### src/rtl/ifu_pkg.sv
`default_nettype none
// ============================================================================
// Module      : ifu_pkg
// Description : Shared constants, state encoding and opcode helper for the
//               instruction fetch unit.
// Revision    : 1.0 - initial release
// ============================================================================
package ifu_pkg;

    // Upper nibble that marks the first byte of a two-byte instruction.
    localparam logic [3:0] TWO_BYTE_OPC     = 4'hC;

    // PC value loaded by reset unless the instance overrides it.
    localparam logic [7:0] DEFAULT_RESET_PC = 8'h00;

    // Fetch sequencer states.
    typedef enum logic [1:0] {
        IDLE    = 2'd0,
        REQ     = 2'd1,
        DISCARD = 2'd2
    } ifu_state_e;

    // True when the byte opens a two-byte instruction.
    function automatic logic is_two_byte(input logic [7:0] opc);
        return (opc[7:4] == TWO_BYTE_OPC);
    endfunction

endpackage
`default_nettype wire

### src/rtl/fetch_fifo.sv
`default_nettype none
// ============================================================================
// Module      : fetch_fifo
// Description : Small prefetch FIFO holding {byte, addr} entries. Synchronous
//               clear has priority over push; push and pop together are both
//               honored even when full.
// Revision    : 1.0 - initial release
// ============================================================================
module fetch_fifo #(
    parameter int WIDTH = 16,
    parameter int DEPTH = 2,
    localparam int PTR_W = (DEPTH > 1) ? $clog2(DEPTH) : 1,
    localparam int CNT_W = $clog2(DEPTH + 1)
) (
    input  logic             clk,
    input  logic             rst,
    input  logic             clr,
    input  logic             push,
    input  logic             pop,
    input  logic [WIDTH-1:0] wdata,
    output logic [WIDTH-1:0] rdata,
    output logic [CNT_W-1:0] count,
    output logic             empty,
    output logic             full
);

    localparam logic [CNT_W-1:0] c_depth = CNT_W'(DEPTH);

    logic [WIDTH-1:0] r_mem [DEPTH];
    logic [PTR_W-1:0] r_wr_ptr;
    logic [PTR_W-1:0] r_rd_ptr;
    logic [CNT_W-1:0] r_count;
    logic             w_do_push;
    logic             w_do_pop;

    assign empty     = (r_count == '0);
    assign full      = (r_count == c_depth);
    assign count     = r_count;
    assign rdata     = r_mem[r_rd_ptr];

    // A full FIFO still accepts a push when the head leaves in the same cycle.
    assign w_do_push = push & (~full | pop);
    assign w_do_pop  = pop & ~empty;

    // Pointer and occupancy bookkeeping; clear wins over any push/pop.
    always_ff @(posedge clk or negedge rst) begin
        if (!rst) begin
            r_wr_ptr <= '0;
            r_rd_ptr <= '0;
            r_count  <= '0;
        end else if (clr) begin
            r_wr_ptr <= '0;
            r_rd_ptr <= '0;
            r_count  <= '0;
        end else begin
            if (w_do_push) r_wr_ptr <= r_wr_ptr + PTR_W'(1);
            if (w_do_pop)  r_rd_ptr <= r_rd_ptr + PTR_W'(1);
            r_count <= r_count + CNT_W'(w_do_push) - CNT_W'(w_do_pop);
        end
    end

    // Entry storage; contents are qualified by the occupancy count, so no reset.
    always_ff @(posedge clk) begin
        if (w_do_push && !clr) r_mem[r_wr_ptr] <= wdata;
    end

endmodule
`default_nettype wire

### src/rtl/instr_fetch_unit.sv
`default_nettype none
// ============================================================================
// Module      : instr_fetch_unit
// Description : Processor front end. Owns the PC, fetches bytes over a
//               req/ack memory handshake under a credit limit, buffers them
//               in a prefetch FIFO and delivers one byte per cycle to the IR
//               stage, tagging the second byte of two-byte instructions.
// Revision    : 1.0 - initial release
// ============================================================================
module instr_fetch_unit
    import ifu_pkg::*;
#(
    parameter int            AW       = 8,
    parameter int            DW       = 8,
    parameter int            DEPTH    = 2,
    parameter logic [AW-1:0] RESET_PC = AW'(DEFAULT_RESET_PC)
) (
    input  logic          clk,
    input  logic          rst,
    input  logic          stall,
    input  logic          redirect,
    input  logic [AW-1:0] redirect_pc,
    output logic          imem_req,
    output logic [AW-1:0] imem_addr,
    input  logic          imem_ack,
    input  logic [DW-1:0] imem_data,
    output logic [DW-1:0] ir_new,
    output logic          ld,
    output logic          sf1,
    output logic [AW-1:0] pc_out
);

    localparam int               CNT_W   = $clog2(DEPTH + 1);
    localparam logic [CNT_W-1:0] c_depth = CNT_W'(DEPTH);

    ifu_state_e         r_state;
    ifu_state_e         w_state_next;
    logic [AW-1:0]      r_pc;
    logic [AW-1:0]      r_hold_addr;
    logic               r_second_pending;

    logic [DW+AW-1:0]   w_fifo_rdata;
    logic [DW-1:0]      w_head_byte;
    logic [AW-1:0]      w_head_addr;
    logic [CNT_W-1:0]   w_count;
    logic [CNT_W-1:0]   w_count_next;
    logic               w_empty;
    logic               w_full;
    logic               w_push;
    logic               w_pop;
    logic               w_credit_next;

    assign w_head_byte = w_fifo_rdata[DW+AW-1:AW];
    assign w_head_addr = w_fifo_rdata[AW-1:0];

    // Redirect outranks stall; a redirected cycle never delivers.
    assign w_pop  = ~w_empty & ~stall & ~redirect;

    // Only a live REQ read is kept; DISCARD/IDLE acks and redirected acks drop.
    assign w_push = (r_state == REQ) & imem_ack & ~redirect & (~w_full | w_pop);

    // Occupancy after this cycle's push/pop decides whether another read fits.
    // A redirect empties the FIFO, so credit is always available afterwards.
    assign w_count_next  = w_count + CNT_W'(w_push) - CNT_W'(w_pop);
    assign w_credit_next = redirect | (w_count_next < c_depth);

    fetch_fifo #(
        .WIDTH (DW + AW),
        .DEPTH (DEPTH)
    ) u_fifo (
        .clk   (clk),
        .rst   (rst),
        .clr   (redirect),
        .push  (w_push),
        .pop   (w_pop),
        .wdata ({imem_data, r_pc}),
        .rdata (w_fifo_rdata),
        .count (w_count),
        .empty (w_empty),
        .full  (w_full)
    );

    // Fetch sequencer state register.
    always_ff @(posedge clk or negedge rst) begin
        if (!rst) r_state <= IDLE;
        else      r_state <= w_state_next;
    end

    // Next-state and memory-port outputs; an unacked read cannot be aborted,
    // so a redirect during it drains through DISCARD at the old address.
    always_comb begin
        w_state_next = r_state;
        imem_req     = 1'b0;
        imem_addr    = r_pc;
        case (r_state)
            IDLE: begin
                if (w_credit_next) w_state_next = REQ;
            end
            REQ: begin
                imem_req = 1'b1;
                if (imem_ack)      w_state_next = w_credit_next ? REQ : IDLE;
                else if (redirect) w_state_next = DISCARD;
            end
            DISCARD: begin
                imem_req  = 1'b1;
                imem_addr = r_hold_addr;
                if (imem_ack) w_state_next = REQ;
            end
            default: w_state_next = IDLE;
        endcase
    end

    // Program counter: redirect target, else advance on each kept byte.
    always_ff @(posedge clk or negedge rst) begin
        if (!rst)          r_pc <= RESET_PC;
        else if (redirect) r_pc <= redirect_pc;
        else if (w_push)   r_pc <= r_pc + AW'(1);
    end

    // Address of the abandoned read, held on the bus until its ack arrives.
    always_ff @(posedge clk or negedge rst) begin
        if (!rst)
            r_hold_addr <= RESET_PC;
        else if ((r_state == REQ) && redirect && !imem_ack)
            r_hold_addr <= r_pc;
    end

    // Second-byte tracker: armed by a delivered two-byte opcode, consumed by
    // the following delivery, and forgotten on redirect.
    always_ff @(posedge clk or negedge rst) begin
        if (!rst)          r_second_pending <= 1'b0;
        else if (redirect) r_second_pending <= 1'b0;
        else if (w_pop)    r_second_pending <= ~r_second_pending & is_two_byte(w_head_byte[7:0]);
    end

    assign ld     = w_pop;
    assign sf1    = w_pop & r_second_pending;
    assign ir_new = w_pop ? w_head_byte : '0;
    assign pc_out = w_pop ? w_head_addr : '0;

endmodule
`default_nettype wire

### config.mk
export PLATFORM = asap7
export DESIGN_NAME = instr_fetch_unit
export DESIGN_NICKNAME = d
export VERILOG_FILES = /design/src/rtl/ifu_pkg.sv /design/src/rtl/fetch_fifo.sv /design/src/rtl/instr_fetch_unit.sv
export SDC_FILE = /design/constraint.sdc
export NUM_CORES = 1
export LEC_CHECK = 0
export BUFFER_PORTS_ARGS = -buffer_cell BUFx4_ASAP7_75t_R
export CAP_MARGIN = 10
export CORE_MARGIN = 1
export CORE_UTILIZATION = 53
export CORNER = TC
export DETAILED_ROUTE_END_ITERATION = 16
export GPL_TIMING_DRIVEN = 1
export PLACE_DENSITY = 0.73
export RECOVER_POWER = 25
export REMOVE_ABC_BUFFERS = 1
export SYNTH_ARGS = -nofsm -noshare
export SYNTH_HDL_FRONTEND = slang
export SYNTH_SLANG_ARGS = --single-unit
### constraint.sdc
# times in ps, capacitances in fF
create_clock -name clk -period 315 [get_ports clk]
set_input_delay 15.75 -clock clk [delete_from_list [all_inputs] [get_ports clk]]
set_output_delay 15.75 -clock clk [all_outputs]
set_load 2 [all_outputs]
Word-level counts from Yosys, hierarchy flattened
Memory sizes are Yosys's and may differ from the RTL's.
Index checks and enable logic that the tools add are counted.
- bits in registers: 23
- latch bits: 0
- bits in writable memories: 32
- ROM bits: 0
- logic and storage cells: 73
- memories kept: 1
- memory list (memory ; words ; bits a word ; read ports ; clocked after Yosys merged registers in ; write ports ; RTL line ; RTL):
    u_fifo.r_mem ; 2 ; 16 ; 1 ; 0 ; 1 ; fetch_fifo.sv:29 ; logic [WIDTH-1:0] r_mem [DEPTH];
- add/subtract/negate cells: 7
- multipliers: 0
- div/mod/pow operators: 0
- order comparisons: 1
- equal/unequal tests: 7
- shifts and indexed selects: 0
- multiplexer cells: 21
- bitwise operators: 16
- reduce and logical (&&, ||, !) cells: 13
- operators by type and width (cell ; count):
    $mux 8 ; 5
    $mux 1 ; 10
    $mux 2 ; 5
    $and 1x1->1 ; 9
    $add 8x1->8 const B ; 1
    $reduce_bool 2->1 ; 4
    $pmux 2 s3 ; 1
    $not 1->1 ; 5
    $add 2x1->2 ; 2
    $eq 2x2->1 const B ; 2
    $eq 4x4->1 const B ; 1
    $logic_not 2->1 ; 2
    $ne 2x2->1 const B ; 2
    $sub 2x1->2 ; 2
    $logic_and 1x1->1 ; 3
    $ne 3x3->1 const B ; 1
    $reduce_and 3->1 ; 1
    $add 1x1->1 const B ; 2
    $eq 2x1->1 const B ; 1
    $logic_not 1->1 ; 2
    $lt 2x2->1 const B ; 1
    $or 1x1->1 ; 2
    $reduce_or 2->1 ; 1

Logic depth before layout (Yosys ltp)
Gate-level depths: netlist (run 1).
- word-level depth: 13
- mapped depth: 6
- depth with buffers taken out: 4

By module
Synthesis (run 1) repeated with hierarchy kept, for this count alone.
- cell total of the unflattened synthesis: 355
- area, all modules: 44.848 um^2
- modules (own cells, without submodules) (module ; times used ; cells each ; area each (um^2) ; sequential area each (um^2)):
    fetch_fifo ; 1 ; 202 ; 25.296 ; 10.848
    instr_fetch_unit ; 1 ; 153 ; 19.552 ; 7.203

Worst setup path before layout (run 1)
Ideal clock, no wire load.
- kind: register to register
- from: register u_fifo.r_count[0] (netlist: u_fifo.count[0])
- to: memory u_fifo.r_mem[0][10]
- setup time: 17.5 ps
- arrival: 240.8 ps
- required time: 297.5 ps
- path slack: 56.7 ps
- cell stages (with the launch flop): 7
- period minus slack after synthesis: 258.3 ps
- path through: DFFASRHQNx1 > INVx1 > OR3x1 > BUFx3 > AND4x2 > BUFx3 > OA21x2
- longest elaborated chain between the ends: 10
- elaborated cells on any way between the ends: 12
- those cells by class: eq/ne: 1; mux: 2; bitwise: 7; reduce/logical: 2
- ends and longest elaborated chain (what ; RTL line ; RTL):
    start, declared ; fetch_fifo.sv:32 ; logic [CNT_W-1:0] r_count;
    start signal, assigned ; fetch_fifo.sv:58 ; r_count <= r_count + CNT_W'(w_do_push) - CNT_W'(w_do_pop);
    $logic_not 2->1 ; fetch_fifo.sv:36 ; assign empty = (r_count == '0);
    $not 1->1 ; instr_fetch_unit.sv:57 ; assign w_pop = ~w_empty & ~stall & ~redirect;
    $and 1x1->1 (2 in a row) ; instr_fetch_unit.sv:57 ;
    $or 1x1->1 * ; fetch_fifo.sv:42, instr_fetch_unit.sv:60 ;
    $and 1x1->1 ; instr_fetch_unit.sv:60 ; assign w_push = (r_state == REQ) & imem_ack & ~redirect & (~w_full | w_pop);
    $and 1x1->1 * ; fetch_fifo.sv:42 ; assign w_do_push = push & (~full | pop);
    $logic_and 1x1->1 * ; fetch_fifo.sv:64 ; if (w_do_push && !clr) r_mem[r_wr_ptr] <= wdata;
    $mux 1 * ; fetch_fifo.sv:64 ;
    $mux 1 (not written as such) * ; fetch_fifo.sv:64 ;
    end, declared ; fetch_fifo.sv:29 ;
Mark *: on every way between the ends. The rest lies on a longest branch, timed or not.

Final worst setup path (run 1)
- from: register r_state[0]
- to: output imem_addr[2]
- longest elaborated chain between the ends: 2
- ends and longest elaborated chain (what ; RTL line ; RTL):
    start, declared ; instr_fetch_unit.sv:36 ; ifu_state_e r_state;
    start signal, assigned ; instr_fetch_unit.sv:86 ; else r_state <= w_state_next;
    $eq 2x2->1 ; instr_fetch_unit.sv:95 ; case (r_state)
    $mux 8 ; instr_fetch_unit.sv:95 ;
    end, declared ; instr_fetch_unit.sv:24 ; output logic [AW-1:0] imem_addr,
No other way between the ends.

==> results.sh, run 1 <==
export IMPL_diodes=0
export IMPL_start_util_pct=54.2
export IMPL_status="complete, no violations"
export IMPL_post_dp_hpwl_um=627
export IMPL_finalSetupViolCount=0
export IMPL_netlist_area_um2=45.9
export IMPL_port_buffers=47
export IMPL_hold_path_startpoint="redirect"
export IMPL_clock_skew_ps=7.21
export IMPL_synth_cell_type_count=36
export IMPL_grt_pass1_vias=3189
export IMPL_design_die_area_um2=128
export IMPL_gr_total_overflow=0
export IMPL_ant_nets=0
export IMPL_cts_sinks=55
export IMPL_final_core_utilization_pct=64.8
export IMPL_yosysTopAreaCellShare_pct=20.3
export IMPL_maxCapViolCount=0
export IMPL_max_freq_ghz=3.43
export IMPL_grt_usage_pct=9.06
export IMPL_clock_latency_ps=61
export IMPL_syn_inst=351
export IMPL_layout_drive_gt1_share_pct=41.6
export IMPL_clk_path_buf_depth=2
export IMPL_ff2ff_path_depth=3
export IMPL_dr_first_iter_drc_count=89
export IMPL_die_w_um=11.3
export IMPL_ys_flop_type="DFFHQNx1"
export IMPL_wl_m4_um=91
export IMPL_hold_viol_final=0
export IMPL_finalCritPeriodShare_pct=92.6
export IMPL_vias_per_cell=7.13
export IMPL_vias=3553
export IMPL_finalSetupTns_ps=0
export IMPL_rsz0062_at_grt="false"
export IMPL_drcViolationCount=0
export IMPL_crit_required_ps=299
export IMPL_yosys_top_cells_area="DFFHQNx1, DFFASRHQNx1, OA21x2"
export IMPL_critPathSlowestCell="DFFASRHQNx1"
export IMPL_timing_rr_start="r_state[0]"
export IMPL_critPathKind="reg2out"
export IMPL_cts_made_buffers=5
export IMPL_slew_headroom_pct=58.8
export IMPL_cts_tree="built"
export IMPL_powerDensity_nw_per_um2=13200
export IMPL_io_pins=48
export IMPL_async_reset_ff_share_pct=41.8
export IMPL_netlist_top_cells_count="INVx1, OA21x2, OR5x1, DFFHQNx1, NAND2x1"
export IMPL_tightest_slew_ps=132
export IMPL_arrival_ps=276
export IMPL_endpoint_kind="output port"
export IMPL_synth_top_area_cell="DFFHQNx1"
export IMPL_hold_path_end="r_state[0]"
export IMPL_synth_seq_cells=55
export IMPL_wl_per_cell_um=1.88
export IMPL_routed_wl_m3_um=459
export IMPL_yosysMostFrequentCell="INVx1"
export IMPL_synth_warnings=1
export IMPL_worstHoldPathType="in2reg"
export IMPL_wl_m2_um=366
export IMPL_nets=451
export IMPL_place_gp_congestion=0.524
export IMPL_n_fill_cell=481
export IMPL_min_path_cells=4
export IMPL_cts_max_level=2
export IMPL_grt_max_degree=43
export IMPL_fp_row_count=34
export IMPL_drt_pass1_iterations=3
export IMPL_fp_coreArea_um2=84.8
export IMPL_r2r_end="r_pc[6]"
export IMPL_syn2layout_area_growth_pct=19.5
export IMPL_yosysSeqAreaShare_pct=39.3
export IMPL_vdd_drop_max_v=0.00313
export IMPL_clock_root_buffer="BUFx2"
export IMPL_total_power_mw=0.723
export IMPL_routed_wl_um=935
export IMPL_rrSetupSlack_ps=45
export IMPL_die_h_um=11.3
export IMPL_path_max_fanout=12
export IMPL_startpoint_type="flop"
export IMPL_worstPathCellList="BUFx3 > NAND2x2 > AOI21x1 > BUFx4"
export IMPL_leakage_nw=44.3
export IMPL_report_final_slew_viol_count=0
export IMPL_grt_pass1_wl_um=1500
export IMPL_synth_area_per_cell_um2=0.131
export IMPL_cts_reportedPaths_clkPinSlew_ps=51
export IMPL_max_stage_delay_ps=83
export IMPL_min_period_ps=292
[layout by cell type (no fill, tap or decap), drive strengths merged, types with 4 or more instances in the layout]
cell type   n
AND2        5
AND3       12
AND4        7
AO21        5
AOI21       9
BUF        90
DFFASRHQN  23
DFFHQN     32
INV        54
NAND2      29
NOR2        4
OA21       46
OA211      20
OR3         9
OR5        35
TIEHI      23
[how the worst max path moves through the flow]
stage	start	endpoint	slack, ps
5_1_grt	u_fifo.count[1]	pc_out[4]	14
2_1_floorplan	u_fifo.count[1]	r_second_pending	2
6_report	r_state[0]	imem_addr[2]	23
3_5_place_dp	r_state[0]	r_state[0]	55
4_1_cts	u_fifo.count[0]	pc_out[4]	0.7
3_3_place_gp	r_state[0]	r_state[0]	58
[critical path: cells and delay by family, from the launching register on]
kind / cells / cell delay [ps]
buffers and inverters: 2 / 70
AO/OA/AOI/OAI: 1 / 16
flip-flops: 1 / 83
AND/OR/NAND/NOR: 1 / 40
[state kept, by name, indices dropped and copies added, names as in the netlist]
signal,cells
r_second_pending,1
u_fifo.r_rd_ptr,1
r_state,2
r_pc,8
r_hold_addr,8
u_fifo.count,2
u_fifo.r_wr_ptr,1
u_fifo.r_mem,32
[stage by stage]
stage / instance area [µm²] / hold WS [ps] / instances / worst slack [ps]
floorplan: 44.2 / -5.41 / 339 / 1.55
global placement: 52.4 / 29.4 / 470 / 58.1
detailed placement: 52.4 / 28.9 / 470 / 54.7
CTS: 54.6 / 1.73 / 495 / 0.732
global route: 54.9 / 0.540 / 498 / 13.8
finish: 54.9 / 2.88 / 498 / 23.3
[power by group]
group / switching (mW) / internal [mW] / total [mW]
sequential: 0.0433 / 0.311 / 0.355
combinational: 0.115 / 0.138 / 0.252
clock: 0.0669 / 0.0492 / 0.116
total: 0.225 / 0.498 / 0.723
[layout make-up]
class                   count  area [µm²]  share of cell area (%)
inverters                  53        2.33                    4.25
repair buffers             84        7.80                    14.2
flip-flops and latches     55        18.1                    32.9
tie cells                  23        1.01                    1.83
clock inverters             1      0.0729                   0.133
clock buffers               6       0.802                    1.46
well taps                  68        1.98                    3.61
multi-input cells         208        22.9                    41.6
[what timing repair did]
action | 4_1_cts | 5_1_grt
resized for setup | 0 | 1
setup buffers | 1 | 2
hold buffers | 17 | 1
endpoints found under the hold margin | 33 | 1
endpoints found under the setup margin | 11 | 23
[cells by family (layout without fill, tap and decap cells)]
family,after synthesis,count (layout),share of synthesized area [%]
xor gates and xnor gates,2,2,0.698
and+or+nand+nor,112,112,24.5
other,1,23,0.0952
buffers and inverters,87,144,11.0
AOI/OAI and AO/OA,94,94,24.5
DFF,55,55,39.3
[per-layer routing]
layer  up-vias  share of wire (%)  GRT usage, %
M6           0                  0             0
M3         201                 49          18.1
M7           -                  0             0
M4          24                9.7          2.57
M5           0                1.9          1.73
M2        1939                 39          21.8
M1        1389                  -             -
(Power assumes the default switching activity.)
==> inputs of run 2 (changes only) <==
- CORE_MARGIN: 1 -> 1.5
- MAX_ROUTING_LAYER: not set -> M5
==> run 2 against run 1 <==
  * Clock skew down 0.55 ps
  * Fmax down 1.1%
  * Flip-flop and latch count unchanged
  * Total power down 3.0%
  * Utilization down 0.92 points
  * Critical endpoint is now imem_addr[6]
  * Largest cell class unchanged
  * Largest power group unchanged
==> results.sh, run 2 (synthesis gave the netlist of run 1 again) <==
export IMPL_p_comb_share_pct=35.7
export IMPL_arrival_ps=279
export IMPL_finalCritPeriodShare_pct=93.6
export IMPL_startpoint_type="flop"
export IMPL_clock_latency_ps=62
export IMPL_hold_viol_final=0
export IMPL_post_dp_hpwl_um=665
export IMPL_port_buffers=47
export IMPL_grt_usage_pct=9.89
export IMPL_cts_reportedPaths_clkPinSlew_ps=53
export IMPL_grt_pass1_wl_um=1520
export IMPL_dr_first_iter_drc_count=100
export IMPL_nets=447
export IMPL_top_regs="u_fifo.r_mem: 32 flops, r_hold_addr: 8 flops, r_pc: 8 flops"
export IMPL_max_stage_delay_ps=83
export IMPL_fp_row_count=34
export IMPL_cts_sinks=55
export IMPL_final_core_utilization_pct=63.9
export IMPL_clockPowerShare_pct=13.7
export IMPL_crit_required_ps=299
export IMPL_cts_tree="built"
export IMPL_worstPathCellList="INVx1 > BUFx3 > NAND2x2 > AOI21x1 > BUFx4"
export IMPL_p_switching_mw=0.228
export IMPL_endpoint_kind="output port"
export IMPL_critPathKind="reg2out"
export IMPL_powerDensity_nw_per_um2=12900
export IMPL_design_die_area_um2=152
export IMPL_fp_coreArea_um2=85.3
export IMPL_syn2layout_area_growth_pct=18.5
export IMPL_final_common_cell="INVx1"
export IMPL_vias=3545
export IMPL_cts_made_buffers=5
export IMPL_io_pins=48
export IMPL_ff2ff_path_depth=6
export IMPL_cp_num_buf_inv=3
export IMPL_status="complete, no violations"
export IMPL_rrSetupSlack_ps=43
export IMPL_slew_headroom_pct=65.4
export IMPL_finalSetupViolCount=0
export IMPL_vias_per_cell=7.16
export IMPL_ant_nets=0
export IMPL_layout_drive_gt1_share_pct=41.2
export IMPL_internal_power_mw=0.474
export IMPL_maxCapViolCount=0
export IMPL_die_h_um=12.3
export IMPL_place_gp_congestion=0.544
export IMPL_clock_root_buffer="BUFx2"
export IMPL_switching_share_pct=32.5
export IMPL_critPathSlowestCell="DFFASRHQNx1"
export IMPL_r2r_end="r_hold_addr[6]"
export IMPL_start_util_pct=53.9
export IMPL_rsz0062_at_grt="false"
export IMPL_report_final_slew_viol_count=0
export IMPL_clk_path_buf_depth=2
export IMPL_drt_pass1_iterations=4
export IMPL_path_max_fanout=12
export IMPL_cp_depth=5
export IMPL_drcViolationCount=0
export IMPL_power_frac_seq_pct=50.6
export IMPL_min_period_ps=295
export IMPL_leakage_nw=43.4
export IMPL_grt_max_degree=37
export IMPL_tightest_slew_ps=111
export IMPL_grt_pass1_vias=3178
export IMPL_vdd_drop_max_v=0.00358
export IMPL_diodes=0
export IMPL_top_register="u_fifo.r_mem"
export IMPL_max_freq_ghz=3.39
export IMPL_layout_common_cells="INVx1, BUFx4, OA21x2"
export IMPL_worstHoldPathType="in2reg"
export IMPL_finalSetupTns_ps=0
export IMPL_startpoint="r_state[1]"
export IMPL_largest_reg_flops=32
export IMPL_wl_per_cell_um=1.94
export IMPL_routed_wl_um=960
export IMPL_die_w_um=12.3
export IMPL_cts_max_level=2
export IMPL_endpoint="imem_addr[6]"
export IMPL_gr_total_overflow=0
export IMPL_crit_family="flip-flops"
export IMPL_clock_skew_ps=6.65
export IMPL_timing_rr_start="r_state[1]"
[run 2: cell count changes in the layout (fill, tap and decap cells not counted)]
cell / change
BUFx2: -2
BUFx24: -1
BUFx3: -3
BUFx4f: +1
BUFx6f: +1
INVx6: +1
[run 2: power by group through the flow]
stage / registers, mW / logic [mW] / clock network (mW)
2_1_floorplan: 0.366 / 0.185 / 0
3_3_place_gp: 0.365 / 0.240 / 0
3_5_place_dp: 0.366 / 0.244 / 0
4_1_cts: 0.356 / 0.249 / 0.0963
5_1_grt: 0.359 / 0.264 / 0.102
6_report: 0.355 / 0.250 / 0.0962
[run 2: metal layers]
layer | global-route usage, % | wire length (µm) | vias to the layer above
M7 | - | 0 | -
M6 | - | 0 | 0
M5 | 1.47 | 17 | 0
M4 | 2.04 | 96 | 20
M3 | 14.9 | 469 | 206
M1 | - | - | 1382
M2 | 18.4 | 376 | 1937
[run 2: tightest hold or removal path, cell delays in order]
cell     delay, ps
BUFx2           15
BUFx4           24
OA221x2         33
[run 2: repair_timing]
action,4_1_cts,5_1_grt
gates resized for setup,1,0
hold buffers,15,3
pin swaps,0,0
setup endpoints to repair,10,15
setup buffers,1,1
hold endpoints to repair,32,3
[run 2: area by class of cell]
cell class	count	area [µm²]
multi-input combinational	208	22.9
clock inverter	2	0.190
inverter	53	2.33
clock buffer	6	0.481
timing repair buffer	80	7.54
tie	23	1.01
tap	68	1.98
sequential	55	18.1
fill	491	30.8
[run 2: how the worst min path moves through the flow]
| stage | cells after the start | from | endpoint |
|---|---|---|---|
| 3_3_place_gp | 1 | rst | u_fifo.count[0] |
| 4_1_cts | 3 | rst | r_second_pending |
| 3_5_place_dp | 1 | rst | u_fifo.count[0] |
| 2_1_floorplan | 0 | rst | r_hold_addr[0] |
| 5_1_grt | 3 | redirect_pc[6] | r_pc[6] |
| 6_report | 3 | redirect_pc[6] | r_pc[6] |
[run 2: metrics by stage]
step	hold WS, ps	setup slack (ps)	cell area [µm²]	std cells	power [mW]
2_1_floorplan	-5.41	1.55	44.2	339	0.551
3_3_place_gp	28.6	59.0	52.2	467	0.605
3_5_place_dp	28.9	55.9	52.2	467	0.609
4_1_cts	0.284	2.68	54.1	491	0.701
5_1_grt	0.359	6.41	54.4	495	0.726
6_report	2.86	20.1	54.4	495	0.702
==> inputs of run 3 (changes only) <==
- HOLD_SLACK_MARGIN: not set -> 6.0
==> run 3 against run 2 <==
  * Setup slack got worse by 2.6 ps
  * Utilization rose by 0.68 points
  * Global-route usage about the same
  * Count of clock-buffer cells in the layout unchanged
  * Critical endpoint unchanged
==> results.sh, run 3 (synthesis gave the netlist of run 1 again) <==
export IMPL_syn2layout_area_growth_pct=19.8
export IMPL_top_regs="u_fifo.r_mem: 32 flops, r_hold_addr: 8 flops, r_pc: 8 flops"
export IMPL_gr_total_overflow=0
export IMPL_grt_usage_pct=9.92
export IMPL_wl_m4_um=91
export IMPL_finalSetupTns_ps=0
export IMPL_finalCritPeriodShare_pct=94.5
export IMPL_port_buffers=47
export IMPL_max_stage_delay_ps=84
export IMPL_fin_area_um2=55.0
export IMPL_vdd_drop_max_v=0.00359
export IMPL_report_final_slew_viol_count=0
export IMPL_status="complete, no violations"
export IMPL_final_common_cell="INVx1"
export IMPL_crit_family="flip-flops"
export IMPL_hold_viol_final=0
export IMPL_critPathSlowestCell="DFFASRHQNx1"
export IMPL_cts_tree="built"
export IMPL_cts_sinks=55
export IMPL_clock_skew_ps=7.41
export IMPL_clock_root_buffer="BUFx2"
export IMPL_dr_first_iter_drc_count=98
export IMPL_clk_path_buf_depth=2
export IMPL_grt_max_degree=37
export IMPL_clockPowerShare_pct=13.8
export IMPL_ant_nets=0
export IMPL_grt_pass1_wl_um=1520
export IMPL_layout_common_cells="INVx1, BUFx4, OA21x2"
export IMPL_cts_reportedPaths_clkPinSlew_ps=55
export IMPL_start_util_pct=53.9
export IMPL_io_pins=48
export IMPL_finalSetupViolCount=0
export IMPL_fp_row_count=34
export IMPL_worstPathCellList="INVx1 > BUFx3 > NAND2x2 > AOI21x1 > BUFx4"
export IMPL_critPathKind="reg2out"
export IMPL_leakage_nw=44.0
export IMPL_top_register="u_fifo.r_mem"
export IMPL_p_switching_mw=0.229
export IMPL_p_comb_share_pct=35.8
export IMPL_die_h_um=12.3
export IMPL_wl_per_cell_um=1.91
export IMPL_rsz0062_at_grt="false"
export IMPL_grt_pass1_vias=3204
export IMPL_clock_latency_ps=62
export IMPL_placed_area_um2=52.2
export IMPL_routed_wl_m3_um=473
export IMPL_vias=3598
export IMPL_arrival_ps=282
export IMPL_fp_coreArea_um2=85.3
export IMPL_max_freq_ghz=3.36
export IMPL_layout_drive_gt1_share_pct=42.3
export IMPL_n_fill_cell=489
export IMPL_slew_headroom_pct=65.1
export IMPL_maxCapViolCount=0
export IMPL_total_power_mw=0.705
export IMPL_worstHoldPathType="in2reg"
export IMPL_cp_num_buf_inv=3
export IMPL_min_period_ps=298
export IMPL_internal_power_mw=0.475
export IMPL_nets=455
export IMPL_die_w_um=12.3
export IMPL_drcViolationCount=0
export IMPL_top_layer="M5"
export IMPL_routed_wl_um=963
export IMPL_path_max_fanout=12
export IMPL_endpoint_kind="output port"
export IMPL_cts_max_level=2
export IMPL_place_gp_congestion=0.544
export IMPL_tightest_slew_ps=112
export IMPL_final_core_utilization_pct=64.5
export IMPL_drt_pass1_iterations=4
export IMPL_wl_m2_um=381
export IMPL_diodes=0
export IMPL_vias_per_cell=7.15
export IMPL_design_die_area_um2=152
export IMPL_powerDensity_nw_per_um2=12800
export IMPL_crit_required_ps=299
export IMPL_switching_share_pct=32.6
export IMPL_largest_reg_flops=32
export IMPL_power_frac_seq_pct=50.4
export IMPL_post_dp_hpwl_um=665
export IMPL_cts_made_buffers=5
export IMPL_startpoint_type="flop"
[run 3: layer usage]
| metal | up-vias | track usage, % |
|---|---|---|
| M1 | 1398 | - |
| M2 | 1962 | 18.4 |
| M3 | 216 | 15.1 |
| M4 | 22 | 2.04 |
| M5 | 0 | 1.42 |
| M6 | 0 | - |
| M7 | - | - |
[run 3: metrics by stage]
step | std cells | hold WS (ps) | setup WS, ps
finish | 503 | 5.87 | 17.4
global route | 503 | 6.05 | 6.41
CTS | 497 | 7.06 | 2.68
detailed placement | 467 | 28.9 | 55.9
global placement | 467 | 28.6 | 59.0
floorplan | 339 | -5.41 | 1.55
[run 3: final cells by class]
cell class / count / area (µm²) / share of cell area [%]
multi-input cells: 208 / 22.9 / 41.5
flip-flops and latches: 55 / 18.1 / 32.8
repair buffers: 88 / 8.12 / 14.8
inverters: 53 / 2.33 / 4.24
well taps: 68 / 1.98 / 3.60
tie cells: 23 / 1.01 / 1.83
clock buffers: 6 / 0.481 / 0.874
clock inverters: 2 / 0.190 / 0.344
[run 3: power by group through the flow]
stage	Clock [mW]	Sequential [mW]	Combinational, mW
after floorplan	0	0.366	0.185
after global placement	0	0.365	0.240
after detailed placement	0	0.366	0.244
after CTS	0.0963	0.356	0.250
after global routing	0.102	0.359	0.266
final	0.0969	0.355	0.252
[run 3: worst min-delay path, stage by stage]
cell    delay, ps
BUFx2          15
BUFx4          24
BUFx2          18
AO22x1         20
[run 3: what timing repair did]
item | 4_1_cts | 5_1_grt
gates resized for setup | 1 | 0
setup buffers | 1 | 1
hold buffers | 21 | 5
endpoints found under the hold margin | 33 | 8
pin swaps | 0 | 0
endpoints found under the setup margin | 10 | 15
[run 3: worst paths after layout]
path                                      endpoint          startpoint  slack (ps)  cells after the start
worst max-delay path                  imem_addr[6]          r_state[1]          17                      5
worst min-delay path                       r_pc[3]      redirect_pc[3]           6                      4
worst max register to register      r_hold_addr[6]          r_state[1]          42                      6
worst min register to register  u_fifo.r_mem[1][9]  u_fifo.r_mem[1][9]          65                      2
max in group asynchronous           r_hold_addr[0]                 rst         269                      4
min in group asynchronous          u_fifo.count[0]                 rst          14                      4
